`src/rtl/cpu_pkg.sv`:
```
// Shared definitions for the 4-bit accumulator CPU and its program sequencer:
// opcodes, instruction word layout, sequencer states and the NOP word.
package cpu_pkg;

  // NOT and SHL share 4'h8; NOP (to the CPU) and HALT (to the sequencer) share 4'hF.
  typedef enum logic [3:0] {
    OP_ADD      = 4'h0,
    OP_SUB      = 4'h1,
    OP_STORE    = 4'h2,
    OP_LOAD     = 4'h3,
    OP_AND      = 4'h5,
    OP_OR       = 4'h6,
    OP_XOR      = 4'h7,
    OP_NOT_SHL  = 4'h8,
    OP_SHR      = 4'h9,
    OP_NOP_HALT = 4'hF
  } opcode_e;

  typedef enum logic [1:0] {
    SEQ_IDLE  = 2'd0,
    SEQ_ISSUE = 2'd1,
    SEQ_DONE  = 2'd2
  } seq_state_e;

  typedef struct packed {
    logic [3:0] opcode;
    logic [3:0] addr;
    logic [3:0] data;
  } instr_t;

  localparam instr_t NOP_WORD = '{opcode: 4'hF, addr: 4'h0, data: 4'h0};

  function automatic logic [7:0] nib_to_bus(input logic [3:0] nib);
    return {nib, 4'b0000};
  endfunction

endpackage

```
`src/rtl/cpu_instr_sequencer_if.sv`:
```
// Bus between the program loader / controller and the instruction sequencer,
// including the CPU-facing instruction outputs.
interface cpu_instr_sequencer_if;
  import cpu_pkg::*;

  // No valid/ready pairs here: load_en and start are single-cycle qualifiers
  // that the sequencer samples on a rising edge and acts on only in IDLE;
  // halt_req is a level sampled each edge and acts only in ISSUE.
  logic        load_en;
  logic [3:0]  load_addr;
  logic [11:0] load_instr;
  logic        start;
  logic        halt_req;

  logic [7:0]  out_opcode_eightBit;
  logic [7:0]  out_addr_eightBit;
  logic [7:0]  out_data_eightBit;
  logic        out_ena;
  logic        busy;
  logic        done;
  logic [3:0]  pc;
  seq_state_e  dbg_state;

  modport master (
    output load_en, load_addr, load_instr, start, halt_req,
    input  out_opcode_eightBit, out_addr_eightBit, out_data_eightBit,
    input  out_ena, busy, done, pc, dbg_state
  );

  modport slave (
    input  load_en, load_addr, load_instr, start, halt_req,
    output out_opcode_eightBit, out_addr_eightBit, out_data_eightBit,
    output out_ena, busy, done, pc, dbg_state
  );

endinterface

```
`src/rtl/prog_mem_16x12.sv`:
```
// 16-entry program store: synchronous write, combinational read,
// asynchronous reset clears every entry to the NOP word.
module prog_mem_16x12
  import cpu_pkg::*;
(
  input  logic       clk,
  input  logic       rst,
  input  logic       i_we,
  input  logic [3:0] i_waddr,
  input  instr_t     i_wdata,
  input  logic [3:0] i_raddr,
  output instr_t     o_rdata
);

  instr_t r_mem [16];

  always_ff @(posedge clk or posedge rst) begin
    if (rst) begin
      for (int i = 0; i < 16; i++) r_mem[i] <= NOP_WORD;
    end else if (i_we) begin
      r_mem[i_waddr] <= i_wdata;
    end
  end

  assign o_rdata = r_mem[i_raddr];

endmodule

```
`src/rtl/cpu_instr_sequencer.sv`:
```
// Program sequencer feeding the accumulator CPU: holds each stored instruction
// on registered buses for ISSUE_GAP cycles, stopping at HALT, entry 15 or halt_req.
module cpu_instr_sequencer
  import cpu_pkg::*;
#(
  parameter int PROG_DEPTH = 16,
  parameter int ISSUE_GAP  = 2
)(
  input  logic                  clk,
  input  logic                  rst,
  cpu_instr_sequencer_if.slave  bus
);

  localparam logic [3:0] LAST_PC  = 4'(PROG_DEPTH - 1);
  localparam logic [3:0] LAST_CNT = 4'(ISSUE_GAP - 1);

  seq_state_e r_state, w_state_nxt;
  logic [3:0] r_pc, w_pc_nxt;
  logic [3:0] r_cnt, w_cnt_nxt;
  instr_t     r_out, w_out_nxt;

  logic       w_mem_we;
  logic [3:0] w_raddr;
  instr_t     w_rdata;

  // A single read port suffices: IDLE only ever looks at entry 0,
  // ISSUE only ever looks ahead at the next entry.
  assign w_mem_we = (r_state == SEQ_IDLE) && bus.load_en;
  assign w_raddr  = (r_state == SEQ_ISSUE) ? (r_pc + 4'd1) : 4'd0;

  prog_mem_16x12 u_prog_mem (
    .clk     (clk),
    .rst     (rst),
    .i_we    (w_mem_we),
    .i_waddr (bus.load_addr),
    .i_wdata (bus.load_instr),
    .i_raddr (w_raddr),
    .o_rdata (w_rdata)
  );

  always_ff @(posedge clk or posedge rst) begin
    if (rst) begin
      r_state <= SEQ_IDLE;
      r_pc    <= 4'd0;
      r_cnt   <= 4'd0;
      r_out   <= NOP_WORD;
    end else begin
      r_state <= w_state_nxt;
      r_pc    <= w_pc_nxt;
      r_cnt   <= w_cnt_nxt;
      r_out   <= w_out_nxt;
    end
  end

  always_comb begin
    w_state_nxt = r_state;
    w_pc_nxt    = r_pc;
    w_cnt_nxt   = r_cnt;
    w_out_nxt   = r_out;
    unique case (r_state)
      SEQ_IDLE: begin
        w_out_nxt = NOP_WORD;
        if (bus.start && !bus.load_en) begin
          w_pc_nxt  = 4'd0;
          w_cnt_nxt = 4'd0;
          if (w_rdata.opcode == OP_NOP_HALT) begin
            w_state_nxt = SEQ_DONE;
          end else begin
            w_state_nxt = SEQ_ISSUE;
            w_out_nxt   = w_rdata;
          end
        end
      end
      SEQ_ISSUE: begin
        if (bus.halt_req) begin
          w_state_nxt = SEQ_DONE;
          w_out_nxt   = NOP_WORD;
        end else if (r_cnt != LAST_CNT) begin
          w_cnt_nxt = r_cnt + 4'd1;
        end else if ((r_pc == LAST_PC) || (w_rdata.opcode == OP_NOP_HALT)) begin
          // The HALT word is never placed on the buses.
          w_state_nxt = SEQ_DONE;
          w_out_nxt   = NOP_WORD;
        end else begin
          w_pc_nxt  = r_pc + 4'd1;
          w_cnt_nxt = 4'd0;
          w_out_nxt = w_rdata;
        end
      end
      SEQ_DONE: begin
        w_state_nxt = SEQ_IDLE;
        w_pc_nxt    = 4'd0;
        w_cnt_nxt   = 4'd0;
        w_out_nxt   = NOP_WORD;
      end
      default: begin
        w_state_nxt = SEQ_IDLE;
        w_out_nxt   = NOP_WORD;
      end
    endcase
  end

  assign bus.out_opcode_eightBit = nib_to_bus(r_out.opcode);
  assign bus.out_addr_eightBit   = nib_to_bus(r_out.addr);
  assign bus.out_data_eightBit   = nib_to_bus(r_out.data);
  assign bus.out_ena             = (r_out.opcode == OP_STORE) && (r_state == SEQ_ISSUE);
  assign bus.busy                = (r_state == SEQ_ISSUE);
  assign bus.done                = (r_state == SEQ_DONE);
  assign bus.pc                  = r_pc;
  assign bus.dbg_state           = r_state;

endmodule

```
`src/flat_wrapper.sv`:
```
// flat-port wrapper written by rule: the top's interface ports become plain ports
module cpu_instr_sequencer_flat import cpu_pkg::*;
#(
  parameter int PROG_DEPTH = 16,
  parameter int ISSUE_GAP  = 2
)
  (clk, rst, bus_load_en, bus_load_addr, bus_load_instr, bus_start, bus_halt_req, bus_out_opcode_eightBit, bus_out_addr_eightBit, bus_out_data_eightBit, bus_out_ena, bus_busy, bus_done, bus_pc, bus_dbg_state);
  cpu_instr_sequencer_if bus_i ();
  input  logic clk;
  input  logic rst;
  input wire logic [$bits(bus_i.load_en)-1:0] bus_load_en;
  input wire logic [$bits(bus_i.load_addr)-1:0] bus_load_addr;
  input wire logic [$bits(bus_i.load_instr)-1:0] bus_load_instr;
  input wire logic [$bits(bus_i.start)-1:0] bus_start;
  input wire logic [$bits(bus_i.halt_req)-1:0] bus_halt_req;
  output wire logic [$bits(bus_i.out_opcode_eightBit)-1:0] bus_out_opcode_eightBit;
  output wire logic [$bits(bus_i.out_addr_eightBit)-1:0] bus_out_addr_eightBit;
  output wire logic [$bits(bus_i.out_data_eightBit)-1:0] bus_out_data_eightBit;
  output wire logic [$bits(bus_i.out_ena)-1:0] bus_out_ena;
  output wire logic [$bits(bus_i.busy)-1:0] bus_busy;
  output wire logic [$bits(bus_i.done)-1:0] bus_done;
  output wire logic [$bits(bus_i.pc)-1:0] bus_pc;
  output wire logic [$bits(bus_i.dbg_state)-1:0] bus_dbg_state;
  assign bus_i.load_en = bus_load_en;
  assign bus_i.load_addr = bus_load_addr;
  assign bus_i.load_instr = bus_load_instr;
  assign bus_i.start = bus_start;
  assign bus_i.halt_req = bus_halt_req;
  assign bus_out_opcode_eightBit = bus_i.out_opcode_eightBit;
  assign bus_out_addr_eightBit = bus_i.out_addr_eightBit;
  assign bus_out_data_eightBit = bus_i.out_data_eightBit;
  assign bus_out_ena = bus_i.out_ena;
  assign bus_busy = bus_i.busy;
  assign bus_done = bus_i.done;
  assign bus_pc = bus_i.pc;
  assign bus_dbg_state = bus_i.dbg_state;
  cpu_instr_sequencer #(.PROG_DEPTH(PROG_DEPTH), .ISSUE_GAP(ISSUE_GAP)) u_core (.clk(clk), .rst(rst), .bus(bus_i));
endmodule
```
`config.mk`:
```
export PLATFORM = ihp-sg13g2
export DESIGN_NAME = cpu_instr_sequencer_flat
export DESIGN_NICKNAME = d
export VERILOG_FILES = /design/src/rtl/cpu_pkg.sv /design/src/rtl/cpu_instr_sequencer_if.sv /design/src/rtl/prog_mem_16x12.sv /design/src/rtl/cpu_instr_sequencer.sv /design/src/flat_wrapper.sv
export SDC_FILE = /design/constraint.sdc
export NUM_CORES = 1
export LEC_CHECK = 0
export ABC_AREA = 1
export BUFFER_PORTS_ARGS = -buffer_cell sg13g2_buf_2
export CAP_MARGIN = 20
export CORE_ASPECT_RATIO = 1.1
export CORE_MARGIN = 30
export CORE_UTILIZATION = 25
export CTS_CLUSTER_DIAMETER = 40
export CTS_CLUSTER_SIZE = 7
export DETAILED_ROUTE_END_ITERATION = 8
export GPL_ROUTABILITY_DRIVEN = 0
export PLACE_DENSITY = 0.52
export SLEW_MARGIN = 30
export SYNTH_ARGS = -nofsm -noshare
export SYNTH_HDL_FRONTEND = slang
export SYNTH_SLANG_ARGS = --single-unit
```
`constraint.sdc`:
```
create_clock -name clk -period 4.5 [get_ports clk]
set_input_delay 0.675 -clock clk [delete_from_list [all_inputs] [get_ports clk]]
set_output_delay 0.675 -clock clk [all_outputs]
set_load 0.02 [all_outputs]
```
* After elaboration in Yosys (flattened, before gate mapping) *
Cells that the tools add are included.

word-level totals
  input bits = 21
  logic and storage cells = 113
  register bits = 214

operators by class
  order comparisons = 3
  multiplexer cells = 28
  add/subtract/negate cells = 2
  bitwise logic cells = 2
  reductions and logical operators = 11
  equality and inequality tests = 13

operators by type and width
  kind                 count
  $bwmux 192           1
  $mux 12              8
  $bmux 12 s4          1
  $demux 12 s4         1
  $mux 4               8
  $pmux 12 s2          1
  $pmux 4 s3           2
  $ge 5x5->1 const B   2
  $mux 2               5
  $not 4->5            2
  $add 4x1->4 const B  2
  $eq 4x4->1 const B   2
  $ne 2x2->1 const B   4
  $ne 3x2->1 const B   2
  $lt 5x1->1 const B   1
  $reduce_and 5->1     1
  $eq 4x2->1 const B   1
  $logic_and 1x1->1    4
  $ne 4x1->1 const B   1
  $pmux 2 s2           1
  $reduce_and 4->1     1
  $ne 3x3->1 const B   1
  $reduce_and 3->1     1
  $reduce_bool 3->1    1
  other kinds (5)      5

* Longest topological paths before layout *
Gate-level depths: netlist of run 1.

  depth after elaboration = 12
  depth in mapped cells = 21
  mapped depth without buffers = 18

* Cells and area by module *
From an unflattened synthesis of run 1, not the netlist that was laid out.

second synthesis, totals
  cells, all modules = 1,307
  area, all modules = 19,747.9 sq um

modules (own cells, without submodules)
  module               instances  cells an instance  sequential area each (sq um)  area each (sq um)
  prog_mem_16x12       1          1,136              9,405.8                       17,443.6
  cpu_instr_sequencer  1          171                1,077.8                       2,304.3

* Worst setup path after synthesis of run 1 *
Ideal clock, no wire load.

  path type = reg-to-reg
  start = register u_core.r_state[0], in the netlist u_core.bus.dbg_state[0]
  end = register u_core.r_cnt[0]
  cell stages (with the launch flop) = 21
  arrival time = 1.621 ns
  buffers on the path = 4
  path slack = 2.760 ns
  path through = dfrbpq_1 > buf_8 > inv_4 > nor2_2 > nand2_2 > buf_4 > buf_8 > o21ai_1 > nand2_1 > o21ai_1 > nand2_1 > a21oi_1 > nor2_1 > nor2_2 > nand2_2 > nand2_2 > nand3_1 > buf_4 > nand2_2 > nand2_2 > nand2_2

between the ends
  word-level cells in the longest chain between the ends = 10
  elaborated cells between the ends (all ways) = 16
  those cells by class = eq/ne: 6; mux: 5; bitwise: 1; reduce/logical: 4

RTL lines
  element                                      RTL line                   source
  start, declared                              cpu_instr_sequencer.sv:17  seq_state_e r_state, w_state_nxt;
  start signal, assigned                       cpu_instr_sequencer.sv:48  r_state <= w_state_nxt;
  $eq 2x1->1 (*)                               n/a
  net bus_busy                                 flat_wrapper.sv:20         output wire logic [$bits(bus_i.busy)-1:0] bus_busy;
  $mux 4                                       cpu_instr_sequencer.sv:29  assign w_raddr = (r_state == SEQ_ISSUE) ? (r_pc + 4'd1) : 4'd0;
  $not 4->5 (implied by the code)              prog_mem_16x12.sv:25       assign o_rdata = r_mem[i_raddr];
  $bmux 12 s4                                  prog_mem_16x12.sv:25
  $mux 12 (implied by the code) (2 in series)  prog_mem_16x12.sv:25
  $eq 4x4->1                                   cpu_instr_sequencer.sv:80  end else if ((r_pc == LAST_PC) || (w_rdata.opcode == OP_NOP_HALT)) begin
  $logic_or 1x1->1                             cpu_instr_sequencer.sv:80
  $ne 3x2->1 (no source line)                  n/a
  $reduce_and 4->1 (no source line)            n/a
  end signal, assigned                         cpu_instr_sequencer.sv:50  r_cnt <= w_cnt_nxt;
  end, declared                                cpu_instr_sequencer.sv:19  logic [3:0] r_cnt, w_cnt_nxt;

The timed path passes the listed nets; every way through them passes the cells marked *. The select of a mux whose other input is x is not followed.
A chain may end at the register's enable or synchronous reset.

* Worst setup path after layout of run 1 *
  start = register u_core.r_state[0], in the netlist u_core.bus.dbg_state[0]
  end = register u_core.r_cnt[2]

between the ends
  word-level cells in the longest chain between the ends = 10
  elaborated cells between the ends (all ways) = 16
  those cells by class = eq/ne: 6; mux: 5; bitwise: 1; reduce/logical: 4

RTL lines
  element                                      RTL line
  $eq 2x1->1                                   cpu_instr_sequencer.sv:29, cpu_instr_sequencer.sv:60
  $mux 4                                       cpu_instr_sequencer.sv:29
  $not 4->5 (implied by the code)              prog_mem_16x12.sv:25
  $bmux 12 s4                                  prog_mem_16x12.sv:25
  $mux 12 (implied by the code) (2 in series)  prog_mem_16x12.sv:25
  $eq 4x4->1                                   cpu_instr_sequencer.sv:80
  $logic_or 1x1->1                             cpu_instr_sequencer.sv:80
  $ne 3x2->1 (no source line)                  n/a
  $reduce_and 4->1 (no source line)            n/a

Parallel ways exist; a longest one is shown, timed or not. The select of a mux whose other input is x is not followed.

==> results of run 1 <==
==> final cells by class <==
| class | instances | share of cell area, % |
|---|---|---|
| repair buffers | 200 | 6.73 |
| flip-flops and latches | 214 | 46.2 |
| inverters | 56 | 1.46 |
| clock inverters | 22 | 0.664 |
| clock buffers | 65 | 12.2 |
| multi-input cells | 860 | 32.3 |
| tie cells | 12 | 0.384 |
==> kinds of logic (layout without fill, tap and decap cells) <==
logic type      count (synthesis)  in the layout  share of synthesized area (%)
compound gates                325            325                           15.7
buf+inv                       158            343                           6.53
flops                         214            214                           55.0
mux                             4              4                          0.380
other cells                     1             12                         0.0380
simple gates                  531            531                           22.4
==> power by group <==
part           switching, mW  total (mW)  internal [mW]
registers              0.303        4.10           3.79
clock network          0.770        2.76           1.99
logic                  0.962        1.63          0.673
==> synth_stat cells <==
cell type / n / share of area (%)
a21o_1: 2 / 0.13
a21oi_1: 53 / 2.5
a21oi_2: 2 / 0.15
a22oi_1: 11 / 0.63
and2_1: 4 / 0.19
and3_1: 1 / 0.067
buf_1: 82 / 3.1
buf_16: 2 / 0.48
buf_2: 12 / 0.57
buf_4: 2 / 0.15
buf_8: 4 / 0.49
dfrbpq_1: 214 / 55
inv_1: 51 / 1.5
inv_2: 3 / 0.11
inv_4: 1 / 0.057
inv_8: 1 / 0.095
mux2_1: 4 / 0.38
nand2_1: 281 / 11
nand2_2: 19 / 1.1
nand2b_1: 63 / 3.0
nand3_1: 82 / 3.9
nor2_1: 51 / 1.9
nor2_2: 5 / 0.29
nor2b_1: 18 / 0.86
nor2b_2: 2 / 0.13
nor3_1: 3 / 0.14
nor3_2: 1 / 0.086
nor4_1: 1 / 0.057
o21ai_1: 257 / 12
tielo: 1 / 0.038
==> metal layers <==
metal / vias up / GRT usage [%] / part of all wire (%)
Metal5: - / 0 / 0.063
Metal4: 2 / 0 / 2.2
Metal3: 136 / 8.24 / 46
Metal2: 4194 / 12.0 / 52
Metal1: 4572 / - / -
==> per-stage QoR <==
| stage | util, % | setup slack [ps] | instance area [um^2] |
|---|---|---|---|
| final | 30.0 | 2080 | 22700 |
| after global routing | 30.0 | 1860 | 22700 |
| after CTS | 30.0 | 2090 | 22700 |
| after detailed placement | 26.2 | 2100 | 19800 |
| after global placement | 26.2 | 2130 | 19800 |
| after floorplan | - | 1780 | 19200 |
==> registers in the layout (all words and copies together) (netlist names) <==
name / cells
u_core.u_prog_mem.r_mem: 192
u_core.bus.dbg_state: 2
u_core.bus.out_addr_eightBit: 4
u_core.bus.out_opcode_eightBit: 4
u_core.bus.out_data_eightBit: 4
u_core.r_cnt: 4
u_core.bus.pc: 4
==> worst max-delay path: stages (launching register included) <==
cell and delay (ps):
dfrbpq_1 260, nand2_2 170, a21oi_2 100, nand2_2 180
buf_1 210, buf_1 180, buf_1 160, nand2_1 50
nand3_1 80, nand3_1 70, nand2_2 50, nor2b_2 60
nor2_1 60, nor2_2 80, nand2_2 110, nand2_2 50
nand3_1 190, nand2_2 130, nand2_2 70, nand2_2 30
==> final timing paths <==
path                       slack, ps                           end                          from  cells past startpoint
setup / recovery                2080               u_core.r_cnt[2]       u_core.bus.dbg_state[0]                     19
hold / removal                   280  u_core.u_prog_mem.r_mem[151]  u_core.u_prog_mem.r_mem[151]                      2
setup reg to reg                2080               u_core.r_cnt[2]       u_core.bus.dbg_state[0]                     19
hold reg to reg                  280  u_core.u_prog_mem.r_mem[151]  u_core.u_prog_mem.r_mem[151]                      2
max in group asynchronous       2780  u_core.u_prog_mem.r_mem[104]                           rst                      7
min in group asynchronous        870  u_core.u_prog_mem.r_mem[155]                           rst                      3
==> placed cells by master (no fill, tap or decap), drive strengths merged <==
cell	instances
a21o	2
a21oi	55
a22oi	11
and2	4
and3	1
buf	265
dfrbpq	214
inv	78
mux2	4
nand2	300
nand2b	63
nand3	82
nor2	56
nor2b	20
nor3	4
nor4	1
o21ai	257
tielo	12
==> metrics.txt, run 1 <==
largest net degree at the start of global routing=9; CP Max Fanout=8; Worst Skew=7.77 ps; Metal3 wire length=approximately 20000 um; first-pass GRT wire length=65100 um; initial core utilization=25.2%; Register Area=10500 um^2; synthesized cell area=19100 um^2; register area share after synthesis=55.0%; Ant. Diodes=0; die width=around 320 um; DRT Pass-1 Iters=4; DRT Metal2 WL=22300 um; share of layout cells above drive strength 1=roughly 11%; Layout Cells excl Fill=1429; clock root cell=buf_16; TritonCTS sink count=214; final setup vio count=0; initial antenna violation count=0; Peak VDD IR=~7.3 mV; max-fanout violation count=0; DR WL/cell=30.2 um; vias in the first global route=9088; Starting DRT DRC Count=381; yosys synthesis warning count=1; antenna-violating nets left=0; Min Hold Slack=283 ps; post-cts resize count=0; Final Hold Viols=0; total gr overflow=0; via count=8904; max cap viols=0; die area=roughly 110000 um^2; Pwr Total=around 8.5 mW; Die Height=350 um; Tap Count=0; Pwr per Cell Area=374 nW/um^2; WL Metal4=969 um; Mapped Avg Cell Area=15.5 um^2; minimum clock period after layout=~2400 ps; Detailed Route WL=43200 um; IO buf count=between 40 and 50; Core Area=75600 um^2; synth unique cells=30; Fmax=413 MHz; Worst Hold Class=reg -> reg; status=finished, final reports clean; Fillers=5069; startpoint types=flop; Total Negative Setup Slacks=0 ps; CTS H-tree depth=3; leakage power=3430 nW; pins over their slew limit=0; Final nets=1419; CTS tree=done; unrepaired setup endpoints after global routing=false; gr usage total=4.97%; CTS buffer count=54; Critical Path RT=4640 ps; Slew headroom=between 80% and 90%; Synth Instances=1233; CTS clk-pin slew, worst paths=20 ps; Placed Cells=about 1300; FP Rows=between 70 and 80; Setup Crit Path Kind=reg -> reg; Skew-Pair Late Insertion Delay=270 ps; CP arrival=2570 ps; number of I/O pins=54; DRC=0; clk buf depth=3; vias per cell=6.23; multi-input gate area in the final layout=7340 um^2; hold buffer count at cts=0; Worst Max-Slew Pin Slew=490 ps; FF+latch count, synth=~210; Crit. End Element=flop; Post-DP HPWL=roughly 33000 um; part of the cycle the worst path needs=53.8%; Post-CTS Setup Bufs=0; Layout area overhead=18.9%
Power figures use the tool's default switching activity.
==> inputs of run 2 (changes only) <==
Settings changed: ABC_AREA 1 to 0.
Clock period 4.5 ns to 2 ns, I/O delays scaled along.
==> metrics.txt, run 2 <==
status=finished, final reports clean; startpoint types=flop; crit path buf inv count=4 (+1); Slew headroom=85.1% (+4.7 points); CTS tree=done; most frequent cells after synthesis=dfrbpq_1 (214), mux2_1 (136), o21ai_1 (92); Mapped Avg Cell Area=21.5 um^2 (+39%); CP max-delay cell=and2_1; Critical Path RT=2130 ps (-2510 ps); synth unique cells=35 (+17%); Worst Skew=7.42 ps (-0.355 ps); Metal3 Track Usage GR=7.52% (-0.72 points); Post-DP HPWL=30300 um (-6.8%); GR Layer Usage Metal2=11.6% (-0.43 points); total gr overflow=0 (unchanged); FF+latch count, synth=214 (unchanged); minimum clock period after layout=1840 ps (-585 ps); Metal4 usage=0.0568% (+0.057 points); Detailed Route WL=40100 um (-7.0%); most frequent cells in the layout=dfrbpq_1 (212), mux2_1 (136), buf_1 (127), o21ai_1 (92), nand2_1 (84); Tap Count=0 (unchanged); IO buf count=41 (unchanged); final setup vio count=0 (unchanged); Core Area=73800 um^2 (-2.4%); Fmax=545 MHz (+32%); DRC=0 (unchanged); share of the synthesized area in the top cell type=56.1% (+1.2 points); Pwr per Cell Area=871 nW/um^2 (+130%); synthesized cell area=18700 um^2 (-2.1%); Die Height=347 um (-0.87%); Synth Instances=869 (-30%); gr usage total=4.69% (-0.28 points); busiest metal layer after global routing=Metal2; Total Negative Setup Slacks=0 ps (unchanged); register area share after synthesis=56.1% (+1.2 points); commonest non-fill, non-tap cell in the layout=dfrbpq_1; number of flip-flops in the largest register=192 (unchanged); share of layout cells above drive strength 1=15.1% (+4.3 points); Top FF cell, synth=dfrbpq_1; Cell Chain, Critical Path=nand2b_2 > inv_2 > buf_2 > and2_1 > a221oi_1 > a21oi_1 > a22oi_1 > nor2_1 > nand3_1 > buf_1 > buf_1 > a221oi_1; largest cells by area after synthesis=dfrbpq_1 (56%), mux2_1 (13%), mux4_1 (8.2%); CTS clk-pin slew, worst paths=20 ps (about the same); count leader, synth=dfrbpq_1; Setup Crit Path Kind=reg -> reg; TritonCTS sink count=214 (unchanged); Pwr Total=19.5 mW (+130%); Ant. Diodes=0 (unchanged); antenna-violating nets left=0 (unchanged); Worst Max-Slew Pin Slew=373 ps (-118 ps); Final Hold Viols=0 (unchanged); max-fanout violation count=0 (unchanged); initial antenna violation count=0 (unchanged); Starting DRT DRC Count=321 (-16%); CTS H-tree depth=3 (unchanged); clock root cell=buf_16; pre-CTS WS=114 ps (-1990 ps); unrepaired setup endpoints after global routing=false; pins over their slew limit=0 (unchanged); via count=7097 (-20%); largest net degree at the start of global routing=9 (unchanged); Layout Cells excl Fill=1068 (-25%); CP Max Fanout=8 (unchanged); CTS buffer count=52 (-3.7%); Placed Cells=977 (-27%); Worst Hold Class=in -> reg; Crit. End Element=flop; Final nets=1056 (-26%); crit-path leading delay family=buffers and inverters; R2R Setup Slk=160 ps (-1920 ps); part of the cycle the worst path needs=91.8% (+38 points); initial core utilization=25.3% (+0.081 points); yosys synthesis warning count=1 (unchanged); max cap viols=0 (unchanged); die area=111000 um^2 (-1.7%); hold buffer count at cts=0 (unchanged); DRT Pass-1 Iters=4 (unchanged); Final Core Density=30.4% (+0.38 points); Skew-Pair Late Insertion Delay=270 ps (about the same); CP max stage delay=190 ps (-70 ps); die width=321 um (-0.85%); DR WL/cell=37.6 um (+24%); Layout area overhead=20.1%; CP arrival=1960 ps (-610 ps); vias per cell=6.65 (+6.6%); Synth area leader=dfrbpq_1; FP Rows=75 (-1.3%); first-pass GRT wire length=59500 um (-8.6%); clk buf depth=3 (unchanged); vias in the first global route=7635 (-16%); Largest Register=u_core.u_prog_mem.r_mem; setup ws final=164 ps (-1920 ps); number of I/O pins=54 (unchanged); Peak VDD IR=10.3 mV (+40%); leakage power=3360 nW (-1.9%)
## run 2: cell types whose count changed after synthesis, moves of 18 or more
cell,previous run,this run
inv_1,51,33
nand2b_1,63,19
o21ai_1,257,92
mux2_1,4,136
nand2_1,281,84
nand3_1,82,9
mux4_1,0,40
## run 2: path summary, 6_finish.rpt
kind                                         startpoint                      endpoint  cells after the start
setup / recovery                u_core.bus.dbg_state[1]       u_core.bus.dbg_state[1]                     12
hold / removal                       bus_load_instr[11]  u_core.u_prog_mem.r_mem[179]                      2
setup reg to reg                u_core.bus.dbg_state[1]       u_core.bus.dbg_state[1]                     12
hold reg to reg            u_core.u_prog_mem.r_mem[129]  u_core.u_prog_mem.r_mem[129]                      2
max in group asynchronous                           rst   u_core.u_prog_mem.r_mem[87]                      5
min in group asynchronous                           rst   u_core.u_prog_mem.r_mem[55]                      3
## run 2: per-stage QoR
step	hold WS (ps)	cell area, um^2
floorplan	260	18800
global placement	271	19400
detailed placement	277	19400
CTS	206	22400
global route	215	22400
finish	239	22400
## run 2: metal layers
| layer | vias to the layer above | routed length, um |
|---|---|---|
| Metal1 | 3613 | - |
| Metal2 | 3387 | 21400 |
| Metal3 | 97 | 18000 |
| Metal4 | 0 | 767 |
| Metal5 | - | 0 |
## run 2: cell families after synthesis
logic type | Yosys count | synth area share, %
AO/OA/AOI/OAI | 154 | 7.97
XOR/XNOR | 6 | 0.466
multiplexers | 176 | 21.4
other | 1 | 0.0389
flip-flops | 214 | 56.1
AND/OR/NAND/NOR | 188 | 8.35
buffers and inverters | 130 | 5.66
## run 2: power breakdown
group          internal (mW)  switching, mW
Combinational           2.10           1.79
Clock                   4.54           1.73
Sequential              8.62          0.745
Total                   15.3           4.26
## run 2: area by class of cell
type                            count  area [um^2]
Inverter                           34          192
Clock buffer                       67         2820
Fill cell                        4775        51300
Sequential cell                   214        10500
Timing Repair Buffer              197         1560
Clock inverter                     20          136
Multi-Input combinational cell    524         7140
Tie cell                           12         87.1
## run 2: repair_timing
item                       in CTS  in global routing
setup endpoints to repair       0                 14
gates resized for setup         0                  7
setup buffers                   0                  4
==> inputs of run 3 (changes only) <==
Settings changed: CORE_UTILIZATION 25 to 45, CTS_BUF_LIST set to sg13g2_buf_8, PLACE_DENSITY 0.52 to 0.77.
==> metrics.txt, run 3 (synthesized netlist as in run 2, its figures left out) <==
status=finished, final reports clean; Final Hold Viols=0 (unchanged); Worst Max-Slew Pin Slew=520 ps (+147 ps); Skew-Pair Late Insertion Delay=280 ps (about the same); vias in the first global route=7340 (-3.9%); via count=7090 (-0.099%); Tap Count=0 (unchanged); commonest non-fill, non-tap cell in the layout=dfrbpq_1; final setup vio count=0 (unchanged); Pwr per Cell Area=787 nW/um^2 (-9.6%); Starting DRT DRC Count=356 (+11%); CTS H-tree depth=3 (unchanged); Metal3 wire length=15400 um (-14%); Final Cell Area=20800 um^2 (-7.2%); initial antenna violation count=0 (unchanged); initial core utilization=45.5% (+20 points); first-pass GRT wire length=53900 um (-9.4%); DRT Pass-1 Iters=4 (unchanged); Critical Path RT=2150 ps (+20 ps); clock root cell=buf_8; Fmax=539 MHz (-0.97%); WL Metal4=1360 um (+77%); Post-DP HPWL=26700 um (-12%); Slew headroom=79.3% (-5.9 points); leakage power=1410 nW (-58%); CTS tree=done; FP Rows=56 (-25%); most frequent cells in the layout=dfrbpq_1 (214), mux2_1 (136), buf_1 (122), o21ai_1 (92), nand2_1 (84); Die Height=274 um (-21%); Ant. Diodes=0 (unchanged); Worst Hold Class=in -> reg; Final nets=1047 (-0.85%); number of flip-flops in the largest register=192 (unchanged); antenna-violating nets left=0 (unchanged); Worst Skew=7.24 ps (-0.175 ps); DRC=0 (unchanged); number of I/O pins=54 (unchanged); Detailed Route WL=35500 um (-12%); part of the cycle the worst path needs=92.7% (+0.90 points); Largest Register=u_core.u_prog_mem.r_mem; max-fanout violation count=0 (unchanged); max cap viols=0 (unchanged); clk buf depth=3 (unchanged); Core Area=41000 um^2 (-44%); largest net degree at the start of global routing=9 (unchanged); Layout area overhead=11.4%; CP Max Fanout=8 (unchanged); Total Negative Setup Slacks=0 ps (unchanged); total gr overflow=0 (unchanged); minimum clock period after layout=1850 ps (+17.9 ps); vias per cell=6.80 (+2.3%); CTS clk-pin slew, worst paths=30 ps (about the same); die width=254 um (-21%); IO buf count=41 (unchanged); CTS buffer count=47 (-9.6%); startpoint types=flop; pins over their slew limit=0 (unchanged); top layer reached by signal wires=Metal4; Crit. End Element=flop; die area=69600 um^2 (-37%); CP arrival=2010 ps (+50 ps); Peak VDD IR=11.3 mV (+10%); DRT Metal2 WL=18700 um (-12%); DR WL/cell=34.0 um (-9.4%); hold buffer count at cts=0 (unchanged); placed cell area=19500 um^2 (+0.19%); Setup Crit Path Kind=reg -> reg; TritonCTS sink count=214 (unchanged); gr usage total=6.63% (+1.9 points); share of layout cells above drive strength 1=13.6% (-1.5 points)
==> run 3: area by class of cell <==
class / count / area [um^2]
fillers: 2186 / 20200
flip-flops and latches: 214 / 10500
inverters: 34 / 192
repair buffers: 193 / 1590
tie cells: 12 / 87.1
clock buffers: 51 / 1200
multi-input cells: 524 / 7130
clock inverters: 15 / 118
==> run 3: worst paths after layout <==
check	start	endpoint	slack (ps)	cells past startpoint
setup / recovery	u_core.bus.pc[0]	u_core.bus.out_addr_eightBit[7]	150	11
hold / removal	bus_load_instr[8]	u_core.u_prog_mem.r_mem[188]	190	2
setup reg to reg	u_core.bus.pc[0]	u_core.bus.out_addr_eightBit[7]	150	11
hold reg to reg	u_core.u_prog_mem.r_mem[189]	u_core.u_prog_mem.r_mem[189]	280	2
max in group asynchronous	rst	u_core.bus.pc[2]	1050	5
min in group asynchronous	rst	u_core.u_prog_mem.r_mem[12]	410	3
==> run 3: power by group <==
group	internal (mW)	switching [mW]
Sequential	8.60	0.744
Clock	1.92	1.24
Combinational	2.11	1.76
==> run 3: repair_timing <==
| action | CTS | global route |
|---|---|---|
| setup buffers | 0 | 2 |
| gates resized for setup | 0 | 3 |
| endpoints found under the setup margin | 0 | 12 |
==> run 3: through the flow <==
| step | power, mW | cells | utilization (%) | hold slack, ps | worst slack (ps) |
|---|---|---|---|---|---|
| 6_report | 16.4 | 1043 | 50.7 | 194 | 146 |
| 5_1_grt | 17.0 | 1043 | 50.7 | 170 | -8.90 |
| 4_1_cts | 16.4 | 1041 | 50.6 | 173 | 113 |
| 3_5_place_dp | 13.2 | 975 | 47.4 | 276 | 114 |
| 3_3_place_gp | 13.1 | 975 | 47.4 | 272 | 174 |
| 2_1_floorplan | 12.2 | 880 | - | 260 | 274 |
==> run 3: critical path: stages, from the launching register on <==
cell and delay (ps):
dfrbpq_1 260, nand2_2 120, xnor2_1 270, a21oi_1 130, a221oi_1 200, nor3_1 80
a21o_1 140, nand3_1 60, buf_4 100, nand3b_1 80, buf_2 160, o21ai_1 110
==> run 3: routing by layer <==
| layer | global-route usage [%] | up-vias |
|---|---|---|
| Metal4 | 0.256 | 0 |
| Metal5 | 0 | - |
| Metal2 | 16.4 | 3372 |
| Metal3 | 10.4 | 158 |
| Metal1 | - | 3560 |
